This run uses the IHP SG13G2 PDK with a modified .lib file. The gates' delay, capacitance and power values were changed, so the results differ from those of the original IHP SG13G2. The other PDK files (.lef, .gds, wire RC) are unchanged.

===== src/rtl/multi_pwm_bank.sv =====
// multi_pwm_bank -- bank of NUM_CH PWM channels sharing one prescaler and
// one period counter.
//
// Build option: define MULTI_PWM_BANK_SHADOW_EN to double-buffer the duty
// registers. With it, a write lands in a shadow register and becomes active
// at the next period wrap, or on every cycle while enable is low. Without it,
// a write changes the active duty immediately.
//
// Ports
//   S_AXI_ACLK     sole clock, rising edge
//   S_AXI_ARESETN  synchronous active-low reset
//   enable         run control; low holds prescaler and counter at 0
//   clk_div        prescaler; one tick every clk_div+1 cycles
//   period         period in ticks (0 behaves as 1)
//   wr_en/wr_ch/wr_duty  single-cycle duty write; out-of-range wr_ch is ignored
//   force_en/force_val   per-channel output override
//   pwm_out        registered PWM outputs
//   period_start   one-cycle pulse after each period wrap
//   cycle_count    number of completed periods (wraps at 2^32)

// One channel: the duty register(s) and the registered output.
module multi_pwm_lane #(
    parameter int CNT_W = 32
) (
    input  logic             clk,
    input  logic             rst_n,
    input  logic             enable,
    input  logic [CNT_W-1:0] cnt,
`ifdef MULTI_PWM_BANK_SHADOW_EN
    input  logic             load,
`endif
    input  logic             wr_hit,
    input  logic [CNT_W-1:0] wr_duty,
    input  logic             force_en,
    input  logic             force_val,
    output logic             pwm_out
);
    logic [CNT_W-1:0] duty_active_q, duty_active_d;
    logic             pwm_q, pwm_d;

`ifdef MULTI_PWM_BANK_SHADOW_EN
    logic [CNT_W-1:0] duty_shadow_q, duty_shadow_d;

    always_comb begin
        duty_shadow_d = wr_hit ? wr_duty : duty_shadow_q;
        duty_active_d = duty_active_q;
        // A write landing on the load cycle goes straight through so it is
        // not lost behind the stale shadow value.
        if (load) duty_active_d = wr_hit ? wr_duty : duty_shadow_q;
    end

    always_ff @(posedge clk) begin
        if (!rst_n) duty_shadow_q <= '0;
        else        duty_shadow_q <= duty_shadow_d;
    end
`else
    always_comb begin
        duty_active_d = duty_active_q;
        if (wr_hit) duty_active_d = wr_duty;
    end
`endif

    // The comparison uses cnt before this edge's update, so the output
    // lags the counter by one cycle. duty 0 never matches (constant low);
    // duty >= period always matches (constant high).
    always_comb begin
        pwm_d = force_en ? force_val : (enable && (cnt < duty_active_q));
    end

    always_ff @(posedge clk) begin
        if (!rst_n) begin
            duty_active_q <= '0;
            pwm_q         <= 1'b0;
        end else begin
            duty_active_q <= duty_active_d;
            pwm_q         <= pwm_d;
        end
    end

    assign pwm_out = pwm_q;
endmodule

module multi_pwm_bank #(
    parameter int NUM_CH = 16,
    parameter int CNT_W  = 32,
    parameter int CH_W   = 4
) (
    input  logic              S_AXI_ACLK,
    input  logic              S_AXI_ARESETN,
    input  logic              enable,
    input  logic [CNT_W-1:0]  clk_div,
    input  logic [CNT_W-1:0]  period,
    input  logic              wr_en,
    input  logic [CH_W-1:0]   wr_ch,
    input  logic [CNT_W-1:0]  wr_duty,
    input  logic [NUM_CH-1:0] force_en,
    input  logic [NUM_CH-1:0] force_val,
    output logic [NUM_CH-1:0] pwm_out,
    output logic              period_start,
    output logic [31:0]       cycle_count
);
    localparam logic [CNT_W-1:0] ONE = {{(CNT_W-1){1'b0}}, 1'b1};

    logic [CNT_W-1:0] pre_q, pre_d;
    logic [CNT_W-1:0] cnt_q, cnt_d;
    logic [31:0]      cycle_count_q, cycle_count_d;
    logic             period_start_q, period_start_d;
    logic [CNT_W-1:0] eff_period;
    logic             tick, wrap, wr_ok;

    always_comb begin
        eff_period = (period == '0) ? ONE : period;
        tick       = enable && (pre_q == clk_div);
        // >= rather than == so a period shrunk below cnt wraps on the next
        // tick instead of running on to 2^CNT_W.
        wrap       = tick && (cnt_q >= (eff_period - ONE));
        wr_ok      = wr_en && (32'(wr_ch) < 32'(NUM_CH));

        pre_d = pre_q;
        cnt_d = cnt_q;
        if (!enable) begin
            pre_d = '0;
            cnt_d = '0;
        end else begin
            pre_d = tick ? '0 : (pre_q + ONE);
            if (tick) cnt_d = wrap ? '0 : (cnt_q + ONE);
        end

        cycle_count_d  = cycle_count_q + {31'd0, wrap};
        period_start_d = wrap;
    end

    always_ff @(posedge S_AXI_ACLK) begin
        if (!S_AXI_ARESETN) begin
            pre_q          <= '0;
            cnt_q          <= '0;
            cycle_count_q  <= '0;
            period_start_q <= 1'b0;
        end else begin
            pre_q          <= pre_d;
            cnt_q          <= cnt_d;
            cycle_count_q  <= cycle_count_d;
            period_start_q <= period_start_d;
        end
    end

`ifdef MULTI_PWM_BANK_SHADOW_EN
    // Shadows move to active at each wrap, and continuously while stopped so
    // that a restart begins with the latest values.
    logic load;
    assign load = wrap || !enable;
`endif

    for (genvar g = 0; g < NUM_CH; g++) begin : g_lane
        multi_pwm_lane #(.CNT_W(CNT_W)) u_lane (
            .clk       (S_AXI_ACLK),
            .rst_n     (S_AXI_ARESETN),
            .enable    (enable),
            .cnt       (cnt_q),
`ifdef MULTI_PWM_BANK_SHADOW_EN
            .load      (load),
`endif
            .wr_hit    (wr_ok && (32'(wr_ch) == 32'(g))),
            .wr_duty   (wr_duty),
            .force_en  (force_en[g]),
            .force_val (force_val[g]),
            .pwm_out   (pwm_out[g])
        );
    end

    assign period_start = period_start_q;
    assign cycle_count  = cycle_count_q;
endmodule


===== config.mk =====
export PLATFORM = ihp-sg13g2
export DESIGN_NAME = multi_pwm_bank
export DESIGN_NICKNAME = d
export VERILOG_FILES = /design/src/rtl/multi_pwm_bank.sv
export SDC_FILE = /design/constraint.sdc
export NUM_CORES = 2
export LEC_CHECK = 0
export BUFFER_PORTS_ARGS = -buffer_cell sg13g2_buf_2
export CAP_MARGIN = 40
export CORE_ASPECT_RATIO = 0.9
export CORE_MARGIN = 20
export CORE_UTILIZATION = 65
export DETAILED_ROUTE_END_ITERATION = 12
export HOLD_SLACK_MARGIN = 0.1
export LIB_FILES = /design/modified/sg13g2_stdcell_typ_1p20V_25C.lib
export PLACE_DENSITY = 0.86
export SYNTH_ARGS = -nofsm -noshare
export SYNTH_HDL_FRONTEND = slang
export SYNTH_SLANG_ARGS = --single-unit

===== constraint.sdc =====
create_clock -name S_AXI_ACLK -period 4.8 [get_ports S_AXI_ACLK]
set_input_delay 0.72 -clock S_AXI_ACLK [delete_from_list [all_inputs] [get_ports S_AXI_ACLK]]
set_output_delay 0.72 -clock S_AXI_ACLK [all_outputs]
set_load 0.05 [all_outputs]

===== ihp-sg13g2_excerpts/config.mk =====
# From ihp-sg13g2/config.mk (excerpt)
# A value set with ?= is a default, which the design's own settings replace.
export DONT_USE_CELLS += \
sg13g2_lgcp_1 \
sg13g2_sighold \
sg13g2_slgcp_1 \
sg13g2_dfrbp_2
export IO_PLACER_V ?= Metal2
export IO_PLACER_H ?= Metal3
export MIN_ROUTING_LAYER    ?= Metal2
export MAX_ROUTING_LAYER    ?= Metal5

===== ihp-sg13g2_excerpts/tech.lef =====
# From ihp-sg13g2/lef/sg13g2_tech.lef (excerpt)
LAYER Metal2
  TYPE ROUTING ;
  DIRECTION VERTICAL ;
  PITCH 0.48 ;
  WIDTH 0.20 ;
END Metal2
LAYER Metal3
  TYPE ROUTING ;
  DIRECTION HORIZONTAL ;
  PITCH 0.42 ;
  WIDTH 0.20 ;
END Metal3
LAYER Metal4
  TYPE ROUTING ;
  DIRECTION VERTICAL ;
  PITCH 0.48 ;
  WIDTH 0.20 ;
END Metal4
LAYER Metal5
  TYPE ROUTING ;
  DIRECTION HORIZONTAL ;
  PITCH 0.42 ;
  WIDTH 0.20 ;
END Metal5
# From ihp-sg13g2/lef/sg13g2_stdcell.lef (excerpt)
SITE CoreSite
  CLASS CORE ;
  SIZE 0.48 BY 3.78 ;
END CoreSite

===== ihp-sg13g2_excerpts/setRC.tcl =====
# From ihp-sg13g2/setRC.tcl (excerpt)
# Resistance in kohm and capacitance in pF, per um of wire. Final timing uses extracted values instead.
set_layer_rc -layer Metal2 -resistance 2.53519E-03 -capacitance 1.69121E-04
set_layer_rc -layer Metal3 -resistance 1.54329E-03 -capacitance 1.82832E-04
set_layer_rc -layer Metal4 -resistance 6.31424E-04 -capacitance 1.66454E-04
set_layer_rc -layer Metal5 -resistance 6.84051E-04 -capacitance 8.57431E-05
set_wire_rc -signal -resistance 2.07259E-03 -capacitance 1.73072E-04
set_wire_rc -clock -resistance 2.48603E-03 -capacitance 1.44812E-04

===== ihp-sg13g2_excerpts/modified/cells.lib =====
/* modified .lib (not the original values) */
/* An excerpt, not the whole library; the values are the modified ones that the flow read. Cells:
   for some kinds of gate, the type with the most total area after synthesis. Some cells of the
   worst setup path after synthesis are included. Delay tables are given for some arcs of that path,
   cut to the rows and columns near its slews and loads. Of an arc's conditions, only those that set
   its delay on the path are kept. Further tables are examples, with their first few index points
   only. Other cells, attributes and tables are omitted. */
/* /design/modified/sg13g2_stdcell_typ_1p20V_25C.lib (modified) */
library (sg13g2_stdcell_typ_1p20V_25C) {
  delay_model : table_lookup;
  capacitive_load_unit (1,pf);
  leakage_power_unit : "1pW";
  time_unit : "1ns";
  voltage_unit : "1V";
  input_threshold_pct_fall : 50;
  input_threshold_pct_rise : 50;
  nom_voltage : 1.2;
  output_threshold_pct_fall : 50;
  output_threshold_pct_rise : 50;
  slew_lower_threshold_pct_fall : 20;
  slew_lower_threshold_pct_rise : 20;
  slew_upper_threshold_pct_fall : 80;
  slew_upper_threshold_pct_rise : 80;
  power_lut_template (POWER_7x7ds1) {
    variable_1 : input_transition_time;
    variable_2 : total_output_net_capacitance;
  }
  lu_table_template (TIMING_DELAY_7x7ds1) {
    variable_1 : input_net_transition;
    variable_2 : total_output_net_capacitance;
  }
  power_lut_template (passive_POWER_7x1ds1) {
    variable_1 : input_transition_time;
  }
  cell (sg13g2_a21oi_1) {
    area : 9.072;
    cell_leakage_power : 60.6728;
    pin (Y) {
      direction : "output";
      function : "!((A1*A2)+B1)";
      internal_power () {
        related_pin : "B1";
        rise_power (POWER_7x7ds1) {
          index_1 ("0.0186, 0.0966, 0.174");
          index_2 ("0.001, 0.0234, 0.039");
          values ( \
            "0.00335127, 0.00401991, 0.00395823", \
            "0.00326244, 0.00364802, 0.00371979", \
            "0.00349256, 0.00353362, 0.00362254" \
          );
        }
      }
    }
    pin (A1) {
      direction : "input";
      capacitance : 0.00322489;
    }
    pin (A2) {
      direction : "input";
      capacitance : 0.00326295;
    }
    pin (B1) {
      direction : "input";
      capacitance : 0.00307977;
    }
  }
  cell (sg13g2_a22oi_1) {
    area : 10.8486;
    pin (Y) {
      direction : "output";
      function : "!((A1*A2)+(B1*B2))";
      timing () {
        related_pin : "B1";
        timing_sense : negative_unate;
        timing_type : combinational;
        when : "(A1 * !A2)";
        cell_fall (TIMING_DELAY_7x7ds1) {
          index_1 ("0.174, 0.3294, 0.6408");
          index_2 ("0.001, 0.0234, 0.039");
          values ( \
            "0.099322, 0.247668, 0.330917", \
            "0.125402, 0.311319, 0.404825", \
            "0.158895, 0.410413, 0.525463" \
          );
        }
      }
    }
    pin (A1) {
      direction : "input";
      capacitance : 0.00332086;
    }
    pin (A2) {
      direction : "input";
      capacitance : 0.00331239;
    }
    pin (B1) {
      direction : "input";
      capacitance : 0.00325052;
    }
    pin (B2) {
      direction : "input";
      capacitance : 0.00322647;
    }
  }
  cell (sg13g2_and2_1) {
    area : 9.072;
    cell_leakage_power : 116.969;
    pin (X) {
      direction : "output";
      function : "(A*B)";
    }
    pin (A) {
      direction : "input";
      capacitance : 0.00305107;
    }
    pin (B) {
      direction : "input";
      capacitance : 0.00304334;
    }
  }
  cell (sg13g2_and4_1) {
    area : 14.5152;
    pin (X) {
      direction : "output";
      function : "(A*B*C*D)";
      timing () {
        related_pin : "B";
        timing_sense : positive_unate;
        timing_type : combinational;
        cell_rise (TIMING_DELAY_7x7ds1) {
          index_1 ("0.0966, 0.174, 0.3294");
          index_2 ("0.001, 0.0234");
          values ( \
            "0.180603, 0.276627", \
            "0.207644, 0.305348", \
            "0.24965, 0.350748" \
          );
        }
      }
    }
    pin (A) {
      direction : "input";
      capacitance : 0.00284372;
    }
    pin (B) {
      direction : "input";
      capacitance : 0.00299495;
    }
    pin (C) {
      direction : "input";
      capacitance : 0.00298943;
    }
    pin (D) {
      direction : "input";
      capacitance : 0.00299898;
    }
  }
  cell (sg13g2_buf_1) {
    area : 7.2576;
    cell_leakage_power : 66.1902;
    pin (X) {
      direction : "output";
      function : "A";
    }
    pin (A) {
      direction : "input";
      capacitance : 0.00201442;
    }
  }
  cell (sg13g2_buf_8) {
    area : 23.5872;
    pin (X) {
      direction : "output";
      function : "A";
      timing () {
        related_pin : "A";
        timing_sense : positive_unate;
        timing_type : combinational;
        cell_fall (TIMING_DELAY_7x7ds1) {
          index_1 ("0.0186, 0.0966");
          index_2 ("0.001, 0.1872");
          values ( \
            "0.064932, 0.132442", \
            "0.103204, 0.17196" \
          );
        }
      }
    }
    pin (A) {
      direction : "input";
      capacitance : 0.00762354;
    }
  }
  cell (sg13g2_dfrbpq_1) {
    area : 48.9888;
    cell_leakage_power : 393.097;
    pin (Q) {
      direction : "output";
      function : "IQ";
      timing () {
        related_pin : "CLK";
        timing_sense : non_unate;
        timing_type : rising_edge;
        cell_rise (TIMING_DELAY_7x7ds1) {
          index_1 ("0.0186, 0.0966");
          index_2 ("0.001, 0.0234");
          values ( \
            "0.161001, 0.228203", \
            "0.199699, 0.267493" \
          );
        }
      }
    }
    pin (CLK) {
      direction : "input";
      capacitance : 0.00279738;
      internal_power () {
        rise_power (passive_POWER_7x1ds1) {
          index_1 ("0.0186, 0.0966, 0.174");
          values ( \
            "0.0153551, 0.0148181, 0.0148548" \
          );
        }
      }
    }
    pin (D) {
      direction : "input";
      capacitance : 0.00143382;
    }
    pin (RESET_B) {
      direction : "input";
      capacitance : 0.00513753;
    }
    ff (IQ,IQN) {
      clear : "RESET_B'";
      clocked_on : "CLK";
      next_state : "D";
    }
  }
  cell (sg13g2_inv_1) {
    area : 5.4432;
    cell_leakage_power : 26.4613;
    pin (Y) {
      direction : "output";
      function : "!(A)";
      timing () {
        related_pin : "A";
        timing_sense : negative_unate;
        timing_type : combinational;
        cell_rise (TIMING_DELAY_7x7ds1) {
          index_1 ("0.0186, 0.0966");
          index_2 ("0.001, 0.0234, 0.039");
          values ( \
            "0.0199478, 0.08235, 0.124293", \
            "0.0386384, 0.123558, 0.167172" \
          );
        }
      }
    }
    pin (A) {
      direction : "input";
      capacitance : 0.00240866;
    }
  }
  cell (sg13g2_mux2_1) {
    area : 18.144;
    cell_leakage_power : 140.413;
    pin (X) {
      direction : "output";
      function : "(!S*A0)+(S*A1)";
      timing () {
        related_pin : "A0";
        timing_sense : positive_unate;
        timing_type : combinational;
        cell_rise (TIMING_DELAY_7x7ds1) {
          index_1 ("0.0186, 0.0966");
          index_2 ("0.001, 0.0234");
          values ( \
            "0.0956479, 0.181146", \
            "0.138643, 0.224544" \
          );
        }
      }
    }
    pin (A0) {
      direction : "input";
      capacitance : 0.00300299;
    }
    pin (A1) {
      direction : "input";
      capacitance : 0.00311538;
    }
    pin (S) {
      direction : "input";
      capacitance : 0.00545433;
    }
  }
  cell (sg13g2_nand2_1) {
    area : 7.2576;
    cell_leakage_power : 43.0602;
    pin (Y) {
      direction : "output";
      function : "!(A*B)";
    }
    pin (A) {
      direction : "input";
      capacitance : 0.00297251;
    }
    pin (B) {
      direction : "input";
      capacitance : 0.00306746;
    }
  }
  cell (sg13g2_nand3_1) {
    area : 9.072;
    pin (Y) {
      direction : "output";
      function : "!(A*B*C)";
      timing () {
        related_pin : "B";
        timing_sense : negative_unate;
        timing_type : combinational;
        cell_fall (TIMING_DELAY_7x7ds1) {
          index_1 ("0.0186, 0.0966, 0.174");
          index_2 ("0.001, 0.0234");
          values ( \
            "0.0421187, 0.149028", \
            "0.0626477, 0.176221", \
            "0.0761852, 0.201143" \
          );
        }
      }
    }
    pin (A) {
      direction : "input";
      capacitance : 0.00296616;
    }
    pin (B) {
      direction : "input";
      capacitance : 0.00309977;
    }
    pin (C) {
      direction : "input";
      capacitance : 0.00306855;
    }
  }
  cell (sg13g2_nor2_1) {
    area : 7.2576;
    cell_leakage_power : 52.2418;
    pin (Y) {
      direction : "output";
      function : "!(A+B)";
    }
    pin (A) {
      direction : "input";
      capacitance : 0.00346638;
    }
    pin (B) {
      direction : "input";
      capacitance : 0.00332773;
    }
  }
  cell (sg13g2_nor4_2) {
    area : 21.7728;
    pin (Y) {
      direction : "output";
      function : "!(A+B+C+D)";
      timing () {
        related_pin : "A";
        timing_sense : negative_unate;
        timing_type : combinational;
        cell_fall (TIMING_DELAY_7x7ds1) {
          index_1 ("0.174, 0.3294");
          index_2 ("0.001, 0.0468, 0.078");
          values ( \
            "0.113261, 0.234263, 0.293193", \
            "0.153151, 0.314209, 0.387581" \
          );
        }
      }
    }
    pin (A) {
      direction : "input";
      capacitance : 0.00656512;
    }
    pin (B) {
      direction : "input";
      capacitance : 0.00651756;
    }
    pin (C) {
      direction : "input";
      capacitance : 0.00646615;
    }
    pin (D) {
      direction : "input";
      capacitance : 0.00630873;
    }
  }
  cell (sg13g2_o21ai_1) {
    area : 9.072;
    cell_leakage_power : 88.648;
    pin (Y) {
      direction : "output";
      function : "!((A1+A2)*B1)";
      timing () {
        related_pin : "A2";
        timing_sense : negative_unate;
        timing_type : combinational;
        cell_rise (TIMING_DELAY_7x7ds1) {
          index_1 ("0.0186, 0.0966, 0.174");
          index_2 ("0.001, 0.0234");
          values ( \
            "0.0736896, 0.272619", \
            "0.110751, 0.31751", \
            "0.136763, 0.361362" \
          );
        }
      }
      internal_power () {
        related_pin : "B1";
        rise_power (POWER_7x7ds1) {
          index_1 ("0.0186, 0.0966, 0.174");
          index_2 ("0.001, 0.0234");
          values ( \
            "0.00258921, 0.00337439", \
            "0.00235473, 0.00301353", \
            "0.00258143, 0.00279237" \
          );
        }
      }
    }
    pin (A1) {
      direction : "input";
      capacitance : 0.00421444;
    }
    pin (A2) {
      direction : "input";
      capacitance : 0.00417575;
    }
    pin (B1) {
      direction : "input";
      capacitance : 0.00401204;
    }
  }
  cell (sg13g2_or3_1) {
    area : 12.7008;
    cell_leakage_power : 109.731;
    pin (X) {
      direction : "output";
      function : "(A+B+C)";
      timing () {
        related_pin : "A";
        timing_sense : positive_unate;
        timing_type : combinational;
        cell_rise (TIMING_DELAY_7x7ds1) {
          index_1 ("0.0186, 0.0966, 0.174");
          index_2 ("0.001, 0.0234");
          values ( \
            "0.0509996, 0.104436", \
            "0.0832992, 0.137047", \
            "0.105259, 0.159869" \
          );
        }
      }
    }
    pin (A) {
      direction : "input";
      capacitance : 0.00225698;
    }
    pin (B) {
      direction : "input";
      capacitance : 0.00219904;
    }
    pin (C) {
      direction : "input";
      capacitance : 0.00209068;
    }
  }
  cell (sg13g2_tiehi) {
    area : 7.2576;
    cell_leakage_power : 45.8722;
    pin (L_HI) {
      direction : "output";
      function : "1";
    }
  }
  cell (sg13g2_xnor2_1) {
    area : 14.5152;
    cell_leakage_power : 122.703;
    pin (Y) {
      direction : "output";
      function : "!(A^B)";
      timing () {
        related_pin : "A";
        timing_sense : non_unate;
        timing_type : combinational;
        cell_rise (TIMING_DELAY_7x7ds1) {
          index_1 ("0.0186, 0.0966, 0.174");
          index_2 ("0.001, 0.0234, 0.039");
          values ( \
            "0.0391652, 0.134219, 0.19897", \
            "0.0589952, 0.15738, 0.222393", \
            "0.071314, 0.177384, 0.242959" \
          );
        }
      }
    }
    pin (A) {
      direction : "input";
      capacitance : 0.00674615;
    }
    pin (B) {
      direction : "input";
      capacitance : 0.00610597;
    }
  }
}

(results with the modified .lib)
=== Word-level counts from Yosys, hierarchy flattened ===
Index checks and enable logic that the tools add are counted.

* Input bits: 136
* RAM bits: 0
* Bits in latches: 0
* Bits in registers: 625
* ROM bits: 0
* Logic and storage cells: 131
* Memories kept: 0

* $add $sub $neg: 4
* Div/mod/pow operators: 0
* Reduce and logical (&&, ||, !) cells: 38
* Bitwise operators: 2
* $mul: 0
* Shifts and indexed selects: 0
* Order comparisons: 17
* Eq/ne operators: 16
* Muxes and demuxes: 18

{| class="wikitable"
|+ Operator list
! operator !! count
|-
| less-than comparator 32 bit || 16
|-
| adder 32 x 1 -> 32 bit (second input constant) || 2
|-
| two-way mux 32 bit || 2
|-
| logical AND 1 bit || 34
|-
| adder 32 x 1 -> 32 bit || 1
|-
| equality test 32 bit || 1
|-
| equality test 4 bit (second input constant) || 8
|-
| greater-or-equal comparator 32 bit || 1
|-
| zero test 32 bit || 1
|-
| subtractor 32 x 1 -> 32 bit (second input constant) || 1
|-
| equality test 4 x 3 -> 1 bit (second input constant) || 4
|-
| two-way mux 1 bit || 16
|-
| equality test 4 x 2 -> 1 bit (second input constant) || 2
|-
| equality test 4 x 1 -> 1 bit (second input constant) || 1
|-
| zero test 4 bit || 1
|-
| OR reduction 3 bit || 1
|-
| inverter 1 bit || 2
|-
| AND reduction 2 bit || 1
|}

=== Depth between registers and ports, before layout ===
* Word-level depth: 6
* Mapped depth: 19
* Gate-level depth less buffers: 12

=== Modules after synthesis ===
Synthesis repeated with hierarchy kept, for this count alone.

* Cells, all modules: 4,682
* Area total of the unflattened synthesis: 74,014.1 um^2

{| class="wikitable"
|+ Modules (own cells, without submodules)
! module !! instances !! area each (um^2) !! sequential area each (um^2) !! cells an instance
|-
| multi_pwm_lane || 16 || 3,759.4 || 1,616.6 || 232
|-
| multi_pwm_bank || 1 || 13,863.7 || 4,751.9 || 970
|}

=== Worst setup path before layout ===
OpenSTA, ideal clock, no wires.

* Kind: input port to flip-flop
* From: input port period[18]
* To: register cycle_count_q[9] (netlist: cycle_count[9])
* Path buffers: 5
* Slack: 1.498 ns
* Required time: 4.666 ns
* Library setup time: 0.134 ns
* Arrival: 3.168 ns
* Stages on the path: 17
* Path through: buf_8 nor4_2 and4_1 buf_8 buf_16 nand3_1 a221oi_1 a22oi_1 nor2_2 o21ai_1 a221oi_1 nor4_2 nand3b_1 buf_4 buf_16 o21ai_1 a21oi_2

* Longest elaborated chain between the ends: 6

{| class="wikitable"
|+ Ends and longest elaborated chain
! item !! RTL line !! text
|-
| start, declared || 92 || <nowiki>input logic [CNT_W-1:0] period,</nowiki>
|-
| zero test 32 bit || 112 || <nowiki>eff_period = (period == '0) ? ONE : period;</nowiki>
|-
| two-way mux 32 bit * || 112 ||
|-
| subtractor 32 x 1 -> 32 bit * || 116 || <nowiki>wrap = tick && (cnt_q >= (eff_period - ONE));</nowiki>
|-
| greater-or-equal comparator 32 bit * || 116 ||
|-
| logical AND 1 bit * || 116 ||
|-
| adder 32 x 1 -> 32 bit * || 129 || <nowiki>cycle_count_d = cycle_count_q + {31'd0, wrap};</nowiki>
|-
| end signal, assigned || 142 || <nowiki>cycle_count_q <= cycle_count_d;</nowiki>
|-
| end, declared || 106 || <nowiki>logic [31:0] cycle_count_q, cycle_count_d;</nowiki>
|}

Every way passes the cells marked *; elsewhere a longest branch is shown, timed or not.
A chain may end at the register's enable or synchronous reset.

=== Worst setup path after layout ===
* From: input port period[18]
* To: register cnt_q[4]

* Longest elaborated chain between the ends: 6

{| class="wikitable"
|+ Ends and longest elaborated chain
! item !! RTL line !! text
|-
| zero test 32 bit || 112 ||
|-
| two-way mux 32 bit * || 112 ||
|-
| subtractor 32 x 1 -> 32 bit * || 116 ||
|-
| greater-or-equal comparator 32 bit * || 116 ||
|-
| logical AND 1 bit * || 116 ||
|-
| two-way mux 32 bit * || 126 || <nowiki>if (tick) cnt_d = wrap ? '0 : (cnt_q + ONE);</nowiki>
|-
| end signal, assigned || 141 || <nowiki>cnt_q <= cnt_d;</nowiki>
|-
| end, declared || 105 || <nowiki>logic [CNT_W-1:0] cnt_q, cnt_d;</nowiki>
|}

Marked as above.

=== Cells and area after synthesis, for the excerpt's cell types ===
{| class="wikitable"
|+ Cells by type
! library cell !! count !! area (um^2)
|-
| dfrbpq_1 || 625 || 30,618.0
|-
| a21oi_1 || 686 || 6,223.4
|-
| o21ai_1 || 661 || 5,996.6
|-
| nand2_1 || 748 || 5,428.7
|-
| buf_1 || 668 || 4,848.1
|-
| nor2_1 || 343 || 2,489.4
|-
| xnor2_1 || 123 || 1,785.4
|-
| a22oi_1 || 97 || 1,052.3
|-
| inv_1 || 192 || 1,045.1
|-
| nand3_1 || 98 || 889.1
|-
| and2_1 || 51 || 462.7
|-
| and4_1 || 29 || 420.9
|-
| mux2_1 || 23 || 417.3
|-
| nor4_2 || 12 || 261.3
|-
| or3_1 || 15 || 190.5
|-
| buf_8 || 4 || 94.3
|-
| tiehi || 1 || 7.3
|-
| other types (20) || 1,036 || 11,376.3
|-
| all cells || 5,412 || 73,606.5
|}

=== Worst setup path after synthesis, arc by arc ===
OpenSTA, ideal clock, no wires.

* Kind: input port to flip-flop
* Input arrival: 0.7200 ns

{| class="wikitable"
|+ Arcs
! library cell !! timing arc !! edge in and out !! input slew (ns) !! output load (pF) !! arc delay (ns) !! output arrival (ns)
|-
| buf_8 || A -> X || fall -> fall || 0.0000 || 0.0186 || 0.0621 || 0.7821
|-
| nor4_2 || A -> Y || fall -> rise || 0.0226 || 0.0157 || 0.2774 || 1.0595
|-
| and4_1 || B -> X || rise -> rise || 0.2649 || 0.0078 || 0.2622 || 1.3218
|-
| buf_8 || A -> X || rise -> rise || 0.0704 || 0.0215 || 0.0918 || 1.4135
|-
| buf_16 || A -> X || rise -> rise || 0.0274 || 0.0369 || 0.0694 || 1.4829
|-
| nand3_1 || B -> Y || rise -> fall || 0.0242 || 0.0031 || 0.0539 || 1.5368
|-
| a221oi_1 || B1 -> Y || fall -> rise || 0.0413 || 0.0099 || 0.2257 || 1.7624
|-
| a22oi_1 || B1 -> Y || rise -> fall || 0.2368 || 0.0067 || 0.1512 || 1.9137
|-
| nor2_2 || A -> Y || fall -> rise || 0.1133 || 0.0197 || 0.1785 || 2.0922
|-
| o21ai_1 || A2 -> Y || rise -> fall || 0.1445 || 0.0032 || 0.1029 || 2.1950
|-
| a221oi_1 || A2 -> Y || fall -> rise || 0.0569 || 0.0152 || 0.3208 || 2.5158
|-
| nor4_2 || A -> Y || rise -> fall || 0.3159 || 0.0085 || 0.1755 || 2.6913
|-
| nand3b_1 || A_N -> Y || fall -> fall || 0.1200 || 0.0032 || 0.1002 || 2.7915
|-
| buf_4 || A -> X || fall -> fall || 0.0440 || 0.0189 || 0.0897 || 2.8812
|-
| buf_16 || A -> X || fall -> fall || 0.0311 || 0.0319 || 0.0768 || 2.9580
|-
| o21ai_1 || A2 -> Y || fall -> rise || 0.0230 || 0.0062 || 0.1217 || 3.0798
|-
| a21oi_2 || A1 -> Y || rise -> fall || 0.1271 || 0.0014 || 0.0880 || 3.1678
|}

* Arrival: 3.1678 ns
* Required time: 4.6662 ns
* Slack: 1.4984 ns

(results with the modified .lib)
==> impl_results.md <==
* Peak Freq at about 240 MHz
* First-pass iteration count of the detailed router at 5
* Xor/xnor share of the synthesized area at 0.0456
* Critical path endpoint category: flip-flop
* Hold WC Path Type: reg2reg
* Netlist Area Pre-Place at around 74000 µm²
* CP max FO at 8
* WP data arrival at 4.37 ns
* Worst R2R Setup Slack at 1.24 ns
* Synth cell types at 37
* Mux share of post-synthesis cell area at 0.00567
* Iter 0 DRT Violations at ~3600
* Syn Inst Count at between 5000 and 6000
* Largest net degree at the start of global routing at 17
* Critical Path, Cell by Cell: buf_2 -> nor4_2 -> and4_1 -> buf_1 -> a21oi_1 -> a21o_1 -> a221oi_1 -> a221oi_1 -> nor2_1 -> buf_1 -> nor4_1 -> nor4_2 -> nand2b_1 -> buf_2 -> nor2_1
* Share of cells above drive strength 1 at 0.0524
* Pre-CTS setup slack at roughly 0.34 ns
* Simple-gate share of the synthesized area at 0.237
* Ys flop type: dfrbpq_1
* Number of global-route vias before repair at just under 40000
* Largest family of logic cells by synthesized area: simple AND/OR/NAND/NOR gates
* Core Rows at 83
* Worst Path Required at 5.00 ns
* Highest-count cells in the layout ignoring fill and taps: nand2_1 (748), a21oi_1 (686), o21ai_1 (661)
* Setup TNS at 0 ns
* Clock Sinks at 625
* Final Cycle Share at 0.868
* Synth Area per Inst at 13.6 µm²
* Port Buf Inserts at about 180
* Critical path type: in2reg
* Resize count post-CTS at 0
* GPL Wtd Cong at 0.537
* PwrDens at around 180 nW/µm²
* Period minus WS final at 4.17 ns
* HP Start: g_lane[2].u_lane.duty_active_q[15]
* Max-slew violations at 0
* RSZ-0062 raised after global routing: no
* Post-CTS Setup Bufs at 0
* Failing checks: fanout limit
* Placed instance count at about 6000
* Antenna-violating nets left at 0
* Pins over their fanout limit at 1
* Util after Layout at 0.745
* Post-Route WL at a little under 200000 µm
* Post-synthesis compound-gate area fraction at 0.205
* P_leak at around 1600 nW
* Worst hold stages at 2
* Core box area at approximately 110000 µm²
* Max-cap violations at 0
* Layout area overhead at 12.4%
* Outcome: finished, violations left
* Boundary pin count at between 150 and 200
* Finished Cell Area at 82800 µm²
* Sequential area share after synthesis at 0.416
* Metal3 wire len at 88000 µm
* Die span in y at around 360 µm
* Tap cells at 0
* FF+latch count, synth at ~630
* Longest Clk Path Bufs at 3
* Relative slew slack at 0.501
* NumNets Final at 6294
* Vias after detailed routing at between 40000 and 50000
* Initial core utilization at 0.662
* Crit path setup slack, layout at about 0.63 ns
* Die X at 395 µm
* Worst R2R Path Depth at 13
* Post-DP Area at just under 80000 µm²
* Post-DP HPWL at between 100000 and 150000 µm
* Diodes inserted at 0
* Residual DRC count at 0
* Non-filler cells, final at approximately 6200
* Final setup vio count at 0
* H-tree depth at 4
* CTS tree: built
* Clock root buffer: buf_16
* Initial antenna violation count at 0
* Metal2 wire length at roughly 85000 µm
* Fin. Hold Viols at 0
* Global-route usage over all layers at 0.172
* Worst Hold Endpoint: g_lane[2].u_lane.duty_active_q[15]
* Clk_skew at 0.00636 ns
* Tightest Pin Transition at 1.25 ns
* Crit path largest cell delay at about 0.50 ns
* Commonest non-fill, non-tap cell in the layout: nand2_1
* Global route overflow at 0
* Vias/cell at between 6 and 7
* Clock latency on the worst-skew pair at about 0.34 ns
* Slowest CP cell: and4_1
* First-pass GRT wire length at ~290000 µm
* Clock buffers created by TritonCTS at 96
* Hold-fix buffers, CTS at 0
* FF-to-FF End: g_lane[12].u_lane.pwm_out
* Maximum VDD drop at 0.00565 V
* RR Startpoint: cnt_q[2]
* Clock transition at path regs at roughly 0.030 ns
* Mean routed wirelength per cell at 31.2 µm
* Yosys warns at 1
* Startpoint Class: input port
* DIE AREA at between 100000 and 150000 µm²
* Routed wl Metal4 at 18800 µm
Yosys cell counts (all sizes together), types with 19 or more instances:
cell type / count / area share
a21o: 26 / 0.0045
mux2: 23 / 0.0057
xnor2: 123 / 0.024
and3: 19 / 0.0033
nand3: 98 / 0.012
o21ai: 661 / 0.081
a22oi: 97 / 0.014
a221oi: 99 / 0.020
nor2: 346 / 0.034
and2: 51 / 0.0063
nor4: 90 / 0.015
xor2: 108 / 0.021
nand3b: 32 / 0.0055
nor3: 81 / 0.010
dfrbpq: 625 / 0.42
nand2b: 319 / 0.039
nor2b: 106 / 0.013
nand2: 750 / 0.074
and4: 29 / 0.0057
buf: 730 / 0.077
inv: 194 / 0.014
a21oi: 689 / 0.085
nand4: 75 / 0.011
where the power goes:
group          total [mW]  switching [mW]  internal (mW)
Combinational       0.728           0.509          0.219
Clock                4.43            1.58           2.86
Sequential           9.95          0.0327           9.92
worst max-delay path: cells and delay by family:
| family | cells | cell delay (ns) |
|---|---|---|
| AOI/OAI and AO/OA | 4 | 0.72 |
| buffers and inverters | 4 | 0.76 |
| and+or+nand+nor | 7 | 2.15 |
final cells by class:
cell class	instances	area, µm²
inverter	194	1060
sequential	625	30600
multi-input combinational	3862	36300
tie	625	4540
clock buffer	98	4410
fill	5002	28400
timing repair buffer	754	5850
clock inverter	1	18.1
cells by family after synthesis:
| family | after synthesis |
|---|---|
| other cells | 1 |
| simple gates | 2036 |
| xor+xnor | 231 |
| buf+inv | 924 |
| flops | 625 |
| mux | 23 |
| compound gates | 1572 |
metrics by stage:
stage	power, mW	hold WS, ns
global placement	10.7	0.301
global route	15.3	0.331
finish	15.1	0.316
floorplan	10.5	0.287
CTS	15.0	0.316
detailed placement	10.7	0.308
how the worst max path moves through the flow:
stage	slack, ns	depth (start not counted)	endpoint	startpoint
global placement	0.40	15	cnt_q[4]	period[18]
CTS	0.71	15	cnt_q[4]	period[18]
detailed placement	0.34	15	cnt_q[4]	period[18]
floorplan	1.50	17	cycle_count[9]	period[18]
finish	0.63	15	cnt_q[4]	period[18]
global route	0.40	15	cnt_q[4]	period[18]
metal layers:
layer / global-route usage / share of wire / vias up
Metal1: - / - / 19500
Metal2: 0.398 / 0.44 / 19300
Metal3: 0.287 / 0.46 / 2600
Metal4: 0.0158 / 0.098 / 101
Metal5: 0.000433 / 0.0047 / -
sequential cells by signal, summed over array words and instances, names as in the netlist:
name and count:
g_lane.u_lane.pwm_out 16, g_lane.u_lane.duty_active_q 512, cycle_count 32, period_start 1
cnt_q 32, pre_q 32
No activity file was read; power rests on OpenSTA's default activity.
